<file path="src/rtl/intr_pkg.sv">
// Shared constants and FSM state encoding for the interrupt controller.
package intr_pkg;

    localparam int N_INTR = 8;

    // 2'd3 is not a legal encoding; the FSM recovers from it to IDLE.
    typedef enum logic [1:0] {
        IDLE    = 2'd0,
        REQ     = 2'd1,
        SERVICE = 2'd2
    } state_t;

endpackage

</file>
<file path="src/rtl/intr_prio_onehot.sv">
// Lowest-set-bit isolator: bit 0 has the highest priority, output is zero or one-hot.
module intr_prio_onehot
    import intr_pkg::*;
(
    input  logic [N_INTR-1:0] i_vec,
    output logic [N_INTR-1:0] o_onehot
);

    localparam logic [N_INTR-1:0] ONE = {{(N_INTR-1){1'b0}}, 1'b1};

    // Two's complement keeps the lowest set bit and clears every bit above it.
    assign o_onehot = i_vec & (~i_vec + ONE);

endmodule

</file>
<file path="src/rtl/intr_ctrl.sv">
// Edge-triggered, masked, fixed-priority interrupt controller with req/ack/ret handshake.
// Define INTR_SYNC_EN to put a 2-flop synchronizer in front of edge detection.
module intr_ctrl
    import intr_pkg::*;
(
    input  logic              clk,
    input  logic              reset,
    input  logic [N_INTR-1:0] intr_in,
    input  logic              mask_we,
    input  logic [N_INTR-1:0] mask_in,
    input  logic              intr_ack,
    input  logic              intr_ret,
    output logic              intr_req,
    output logic [N_INTR-1:0] intr_selec,
    output logic [N_INTR-1:0] pending_out,
    output logic              in_service
);

    logic [N_INTR-1:0] w_lines;
    logic [N_INTR-1:0] w_rise;
    logic [N_INTR-1:0] w_clr;
    logic [N_INTR-1:0] w_cand;
    logic [N_INTR-1:0] w_sel;

    logic [N_INTR-1:0] r_prev;
    logic [N_INTR-1:0] r_pending;
    logic [N_INTR-1:0] r_mask;
    logic [N_INTR-1:0] r_selec;
    logic              r_req;
    logic              r_in_service;
    state_t            r_state;

`ifdef INTR_SYNC_EN
    logic [N_INTR-1:0] r_sync1;
    logic [N_INTR-1:0] r_sync2;

    always_ff @(posedge clk) begin
        if (reset) begin
            r_sync1 <= '0;
            r_sync2 <= '0;
        end else begin
            r_sync1 <= intr_in;
            r_sync2 <= r_sync1;
        end
    end

    assign w_lines = r_sync2;
`else
    assign w_lines = intr_in;
`endif

    assign w_rise = w_lines & ~r_prev;
    assign w_clr  = (r_state == REQ && intr_ack) ? r_selec : '0;
    assign w_cand = r_pending & r_mask;

    intr_prio_onehot u_prio (
        .i_vec    (w_cand),
        .o_onehot (w_sel)
    );

    // NOTE: every register here uses <= so all reads see the pre-edge value of the cycle.
    always_ff @(posedge clk) begin
        if (reset) begin
            r_prev       <= '0;
            r_pending    <= '0;
            r_mask       <= '0;
            r_selec      <= '0;
            r_req        <= 1'b0;
            r_in_service <= 1'b0;
            r_state      <= IDLE;
        end else begin
            r_prev    <= w_lines;
            // A new edge wins over the acknowledge clear on the same bit.
            r_pending <= (r_pending & ~w_clr) | w_rise;
            if (mask_we)
                r_mask <= mask_in;

            case (r_state)
                IDLE: begin
                    r_req        <= 1'b0;
                    r_in_service <= 1'b0;
                    if (w_cand != '0) begin
                        r_selec <= w_sel;
                        r_req   <= 1'b1;
                        r_state <= REQ;
                    end else begin
                        r_selec <= '0;
                    end
                end
                REQ: begin
                    if (intr_ack) begin
                        r_req        <= 1'b0;
                        r_in_service <= 1'b1;
                        r_state      <= SERVICE;
                    end
                end
                SERVICE: begin
                    if (intr_ret) begin
                        r_selec      <= '0;
                        r_in_service <= 1'b0;
                        r_state      <= IDLE;
                    end
                end
                default: begin
                    r_selec      <= '0;
                    r_req        <= 1'b0;
                    r_in_service <= 1'b0;
                    r_state      <= IDLE;
                end
            endcase
        end
    end

    assign intr_req    = r_req;
    assign intr_selec  = r_selec;
    assign pending_out = r_pending;
    assign in_service  = r_in_service;

endmodule

</file>
<file path="config.mk">
export PLATFORM = asap7
export DESIGN_NAME = intr_ctrl
export DESIGN_NICKNAME = d
export VERILOG_FILES = /design/src/rtl/intr_pkg.sv /design/src/rtl/intr_prio_onehot.sv /design/src/rtl/intr_ctrl.sv
export SDC_FILE = /design/constraint.sdc
export NUM_CORES = 1
export LEC_CHECK = 0
export ABC_AREA = 0
export BUFFER_PORTS_ARGS = -buffer_cell BUFx2_ASAP7_75t_R
export CAP_MARGIN = 20
export CORE_ASPECT_RATIO = 0.5
export CORE_MARGIN = 2
export CORE_UTILIZATION = 55
export CORNER = BC
export CTS_BUF_LIST = BUFx4_ASAP7_75t_R
export DETAILED_ROUTE_END_ITERATION = 16
export GPL_TIMING_DRIVEN = 0
export PLACE_DENSITY = 0.82
export SYNTH_ARGS = -nofsm -noshare
export SYNTH_HDL_FRONTEND = slang
export SYNTH_SLANG_ARGS = --single-unit
</file>
<file path="constraint.sdc">
# times in ps, capacitances in fF
create_clock -name clk -period 170 [get_ports clk]
set_input_delay 25.5 -clock clk [delete_from_list [all_inputs] [get_ports clk]]
set_output_delay 25.5 -clock clk [all_outputs]
set_load 1 [all_outputs]
</file>
==> results of run 1 <==
## cells by family after synthesis
group	synth area share [%]
AO/OA/AOI/OAI	22.2
flip-flops	50.3
AND/OR/NAND/NOR	19.9
buffers and inverters	7.61
## path summary, 6_finish.rpt
path | cells after the start | startpoint | slack [ps] | to
worst max-delay path | 4 | r_state[1]$_SDFFE_PP0P_ | 15 | intr_selec[7]$_SDFFE_PP0P_
worst min register to register | 1 | intr_selec[2]$_SDFFE_PP0P_ | 36 | intr_selec[2]$_SDFFE_PP0P_
worst max register to register | 4 | r_state[1]$_SDFFE_PP0P_ | 15 | intr_selec[7]$_SDFFE_PP0P_
worst min-delay path | 2 | mask_in[1] | 2 | r_mask[1]$_SDFFE_PP0P_
## stage by stage
stage	hold WS [ps]	total power, mW
after floorplan	28.5	0.449
after global placement	35.0	0.479
after detailed placement	35.5	0.481
after CTS	2.40	0.661
after global routing	1.19	0.676
final	2.29	0.660
## metal layers
| metal | routed length [microns] | up-vias | share of wire (%) | global-route usage, % |
|---|---|---|---|---|
| M7 | 0 | - | 0 | 0 |
| M6 | 0 | 0 | 0 | 0 |
| M5 | 23 | 0 | 5.5 | 2.08 |
| M4 | 44 | 25 | 11 | 2.92 |
| M3 | 171 | 96 | 41 | 8.80 |
| M2 | 178 | 763 | 43 | 10.7 |
| M1 | - | 611 | - | - |
## cell type report
cell class	instances	area [sq um]	share of cell area, %
flip-flops and latches	36	10.5	40.7
multi-input cells	87	8.79	34.1
repair buffers	46	3.35	13.0
inverters	26	1.18	4.58
well taps	30	0.875	3.39
clock buffers	5	0.510	1.98
plain buffers	5	0.408	1.58
clock inverters	3	0.175	0.678
## state kept, by name (all words and copies together), names as in the netlist
register     cells
r_mask           8
intr_selec       8
intr_req         1
r_state          2
pending_out      8
in_service       1
r_prev           8
## cells in the final DEF (no fill, tap or decap), types with 2 or more instances in the layout
master	count
DFFHQNx1	36
AND2x2	8
NAND2x1	19
OR3x1	2
OR5x1	2
OAI22x1	7
AND3x1	4
BUFx2	50
OA211x2	8
OR4x2	2
OAI21x1	3
INVx1	24
AO21x1	12
INVx2	4
BUFx4	5
AOI21x1	10
NOR2x1	5
OR2x2	3
## where the power goes
part / leakage [nW] / switching, mW / internal (mW)
Combinational: 8.67 / 0.0579 / 0.0574
Sequential: 5.80 / 0.0182 / 0.341
Clock: 0.478 / 0.110 / 0.0762
Total: 14.9 / 0.186 / 0.474
## what timing repair did
| item | CTS | global route |
|---|---|---|
| endpoints found under the setup margin | 0 | 0 |
| endpoints found under the hold margin | 16 | 0 |
| hold buffers | 8 | 0 |
==> impl_metrics.tcl, run 1 <==
set metrics [dict create \
    drive_gt1_share_pct 39.9 \
    critical_path_required_ps 201 \
    status "complete, no violations" \
    core-area_sq_um 35.0 \
    place_congestion 0.529 \
    first_pass_iters 3 \
    cts_buffers 5 \
    dpl_worst_slack_ps 17.2 \
    max_freq_ghz 6.47 \
    cts_sinks 36 \
    drt-total-wl_microns 418 \
    worstPathCellList "INVx1 > OR3x2 > OR4x2 > OAI22x1" \
    area_delta_synth_final_pct 23.5 \
    cp_slowest_cell "DFFHQNx1" \
    clock_skew_ps 2.71 \
    final_nets 228 \
    power_density_nw_per_um2 25600 \
    crit_family "simple AND/OR/NAND/NOR gates" \
    synth-seq-cells 36 \
    irDropWorstVdd_uv 6460 \
    cts_tree "built" \
    place_area_sq_um 24.5 \
    slew_viol_final 0 \
    wl_per_cell_microns 1.76 \
    rsz0062_at_grt "false" \
    tightest_slew_ps 52.3 \
    critPathMaxStageDelay_ps 52 \
    grt_pass1_vias 1403 \
    syn_area_sq_um 20.9 \
    synthCells 154 \
    start_util_pct 59.7 \
    die-height_microns 8.36 \
    initialDrtViolationCount 27 \
    root_buffer "BUFx4" \
    place_inst 222 \
    worstSetupPathType "register to register" \
    via_count 1495 \
    cts_max_level 2 \
    yosys-top-cells-count "36 x DFFHQNx1, 24 x INVx1, 19 x NAND2x1, 12 x AO21x1, 10 x AOI21x1" \
    netlist_top_cells_area "DFFHQNx1 50%, NAND2x1 8.0%, AOI21x1 5.6%, AO21x1 5.0%, INVx1 5.0%" \
    fin_setup_tns_ps 0 \
    portBuffers 38 \
    synth.distinct_cells 21 \
    overflow 0 \
    cp-start-kind "register" \
    hold_violations 0 \
    cp.arrival_ps 185 \
    cap_viol_max_count 0 \
    yosysWarnings 1 \
    fillers 190 \
    synth_top_area_share_pct 50.3 \
    ys_seq_area_share_pct 50.3 \
    final-instance-count-excl-fill 238 \
    die_area_sq_um 106 \
    finalCriticalPeriod_ps 155 \
    fin_util_pct 73.7 \
    antenna_left 0 \
    die_x_microns 12.7 \
    synth_nets 175 \
    endpoint_kind "register" \
    fin_ws_ps 15.4 \
    min_period_over_period_pct 90.9 \
    diodes 0 \
    io_pins 39 \
    grt_pass1_wl_microns 673 \
    grt_max_degree 12 \
    path_clk_slew_ps 17 \
    postCtsSetupRepairBufs 0 \
    dp.final_hpwl_microns 330 \
    synthArstFlopShare_pct 0 \
    yosysMostFrequentCell "DFFHQNx1" \
    drcViolationCount 0 \
    clk_latency_ps 41 \
    clock_path_buffers 2 \
    postCtsResizedCells 0 \
    relSlewSlack_pct 83.7 \
    synth_area_per_cell_sq_um 0.136 \
    critPathBufInv 1 \
    track_usage_pct 4.99 \
    fin_area_sq_um 25.8 \
    via_per_inst 6.28 \
    hold_path.class "input pin to register" \
    p_leak_nw 14.9 \
    row_count 15 \
    synthFlopType "DFFHQNx1" \
    cp_max_fo 6 \
    synth_top_area_cell "DFFHQNx1" \
    finalSetupViolCount 0 \
]
No activity file was read; power rests on OpenSTA's default activity.
==> run 2: changes to the inputs <==
--- a/config.mk
+++ b/config.mk
@@ -5,17 +5,17 @@
 export SDC_FILE = /design/constraint.sdc
 export NUM_CORES = 1
 export LEC_CHECK = 0
-export ABC_AREA = 0
+export ABC_AREA = 1
 export BUFFER_PORTS_ARGS = -buffer_cell BUFx2_ASAP7_75t_R
 export CAP_MARGIN = 20
 export CORE_ASPECT_RATIO = 0.5
 export CORE_MARGIN = 2
-export CORE_UTILIZATION = 55
+export CORE_UTILIZATION = 56
 export CORNER = BC
 export CTS_BUF_LIST = BUFx4_ASAP7_75t_R
 export DETAILED_ROUTE_END_ITERATION = 16
 export GPL_TIMING_DRIVEN = 0
-export PLACE_DENSITY = 0.82
+export PLACE_DENSITY = 0.83
 export SYNTH_ARGS = -nofsm -noshare
 export SYNTH_HDL_FRONTEND = slang
 export SYNTH_SLANG_ARGS = --single-unit
==> run 2 against run 1 <==
Largest cell class unchanged; sequential cell count is the same; non-clock buffer count down 1; wire length increased by 0.24%; highest routed layer unchanged; global-route usage shrank 0.14 points; critical path depth increased by 1.
==> impl_metrics.tcl, run 2 <==
set metrics [dict create \
    status "complete, no violations" \
    critPathBufInv 1 \
    cp_slowest_cell "DFFHQNx1" \
    relSlewSlack_pct 83.9 \
    final_cell_mix "48 x BUFx2, 36 x DFFHQNx1, 27 x INVx1" \
    holdWs_ps 2.98 \
    max_freq_ghz 6.54 \
    yosysWarnings 1 \
    root_buffer "BUFx4" \
    cap_viol_max_count 0 \
    antenna_left 0 \
    area_delta_synth_final_pct 21.9 \
    synth_area_per_cell_sq_um 0.133 \
    synth_nets 190 \
    hold_path.class "input pin to register" \
    portBuffers 37 \
    min_period_over_period_pct 89.9 \
    cts_sinks 36 \
    p_leak_nw 15.8 \
    fillers 191 \
    total_power_mw 0.691 \
    critPathMaxStageDelay_ps 50 \
    synthArstFlopShare_pct 0 \
    grt_pass1_vias 1507 \
    grt_pass1_wl_microns 684 \
    netlist_top_cells_area "DFFHQNx1 47%, NAND2x1 9.4%, NOR2x1 7.0%, INVx1 5.3%, AOI21x1 5.2%" \
    yosys-top-cells-count "36 x DFFHQNx1, 27 x INVx1, 24 x NAND2x1, 18 x NOR2x1, 10 x AOI21x1" \
    finalCriticalPeriod_ps 153 \
    finalSetupViolCount 0 \
    via_count 1530 \
    wl_per_cell_microns 1.66 \
    clock_skew_ps 2.19 \
    clk_latency_ps 41 \
    ys_seq_area_share_pct 46.8 \
    yosysMostFrequentCell "DFFHQNx1" \
    endpoint_kind "register" \
    worst-path-stages 5 \
    regArea_sq_um 10.5 \
    drive_gt1_share_pct 36.5 \
    first_pass_iters 4 \
    cts_tree "built" \
    die_area_sq_um 110 \
    core-area_sq_um 35.9 \
    critical_path_required_ps 198 \
    fin_setup_tns_ps 0 \
    cts_max_level 2 \
    multiInputGateArea_sq_um 10.2 \
    synth.distinct_cells 20 \
    clock_path_buffers 2 \
    synth_top_area_share_pct 46.8 \
    crit_family "flip-flops" \
    synth-seq-cells 36 \
    tightest_slew_ps 51.5 \
    dp.final_hpwl_microns 336 \
    crit_top_cell "NAND2x2" \
    worstSetupPathType "register to register" \
    irDropWorstVdd_uv 6380 \
    path_clk_slew_ps 17 \
    hold_violations 0 \
    rsz0062_at_grt "false" \
    start_util_pct 62.6 \
    synthCells 169 \
    hold_depth 2 \
    die_x_microns 13.0 \
    final_common_cell "BUFx2" \
    syn_area_sq_um 22.5 \
    drcViolationCount 0 \
    synthFlopType "DFFHQNx1" \
    drt-total-wl_microns 419 \
    io_pins 39 \
    row_count 15 \
    reg2reg_depth 5 \
    synth_top_area_cell "DFFHQNx1" \
    place_congestion 0.538 \
    fin_ws_ps 17.2 \
    dpl_worst_slack_ps 18.0 \
    via_per_inst 6.07 \
    diodes 0 \
    cp.arrival_ps 181 \
    track_usage_pct 4.85 \
    cp-start-kind "register" \
    cp_max_fo 7 \
    slew_viol_final 0 \
    die-height_microns 8.48 \
    grt_max_degree 11 \
    power_density_nw_per_um2 25300 \
    overflow 0 \
    final_nets 242 \
    worstPathCellList "INVx2 > NAND2x2 > OAI21x1 > NAND2x2 > OAI22x1" \
    cts_buffers 5 \
    initialDrtViolationCount 19 \
    fin_util_pct 76.3 \
]
run 2: cell types whose count changed in the layout (fill, tap and decap cells not counted), sizes merged, moves of 2 or more:
cell	before	now
NOR2	5	19
NAND2	19	27
AND3	4	0
NAND3	0	4
AO21	12	9
OR2	3	0
OR3	3	0
OR5	2	0
run 2: final cells by class:
cell class | count | share of cell area (%)
clock buffer | 7 | 2.61
inverter | 29 | 4.85
multi-input combinational | 99 | 37.4
buffer | 5 | 1.44
timing repair buffer | 45 | 12.0
clock inverter | 1 | 0.213
sequential | 36 | 38.3
tap | 30 | 3.19
run 2: what timing repair did:
| action | 4_1_cts | 5_1_grt |
|---|---|---|
| endpoints found under the hold margin | 15 | 0 |
| setup buffers | 0 | 0 |
| hold buffers | 8 | 0 |
| resized for setup | 0 | 0 |
run 2: routing by layer:
layer  wire [microns]  GRT usage, %
M2                170          10.1
M3                172          8.84
M4                 55          3.49
M5                 22          1.29
M6                  0             0
M7                  0             0
run 2: stage by stage:
stage               cells  instance area (sq um)
finish                252                   27.4
global route          252                   27.4
CTS                   252                   27.4
detailed placement    236                   26.0
global placement      236                   26.0
floorplan             169                   22.5
run 2: cell families (layout without fill, tap and decap cells):
family / Yosys count / after routing / synth area share [%]
AO/OA/AOI/OAI: 38 / 38 / 19.4
AND/OR/NAND/NOR: 61 / 61 / 26.2
flip-flops: 36 / 36 / 46.8
buffers and inverters: 34 / 87 / 7.66
run 2: power breakdown:
group	total, mW	internal (mW)	switching [mW]
Clock	0.205	0.100	0.105
Sequential	0.359	0.340	0.0187
Combinational	0.128	0.0562	0.0713
Total	0.691	0.496	0.195
run 2: path summary, 6_finish.rpt:
path / slack [ps] / to / startpoint
max: 17 / intr_selec[5]$_SDFFE_PP0P_ / r_state[1]$_SDFFE_PP0P_
min reg2reg: 35 / intr_selec[0]$_SDFFE_PP0P_ / intr_selec[0]$_SDFFE_PP0P_
max reg2reg: 17 / intr_selec[5]$_SDFFE_PP0P_ / r_state[1]$_SDFFE_PP0P_
min: 3 / r_mask[4]$_SDFFE_PP0P_ / mask_in[4]
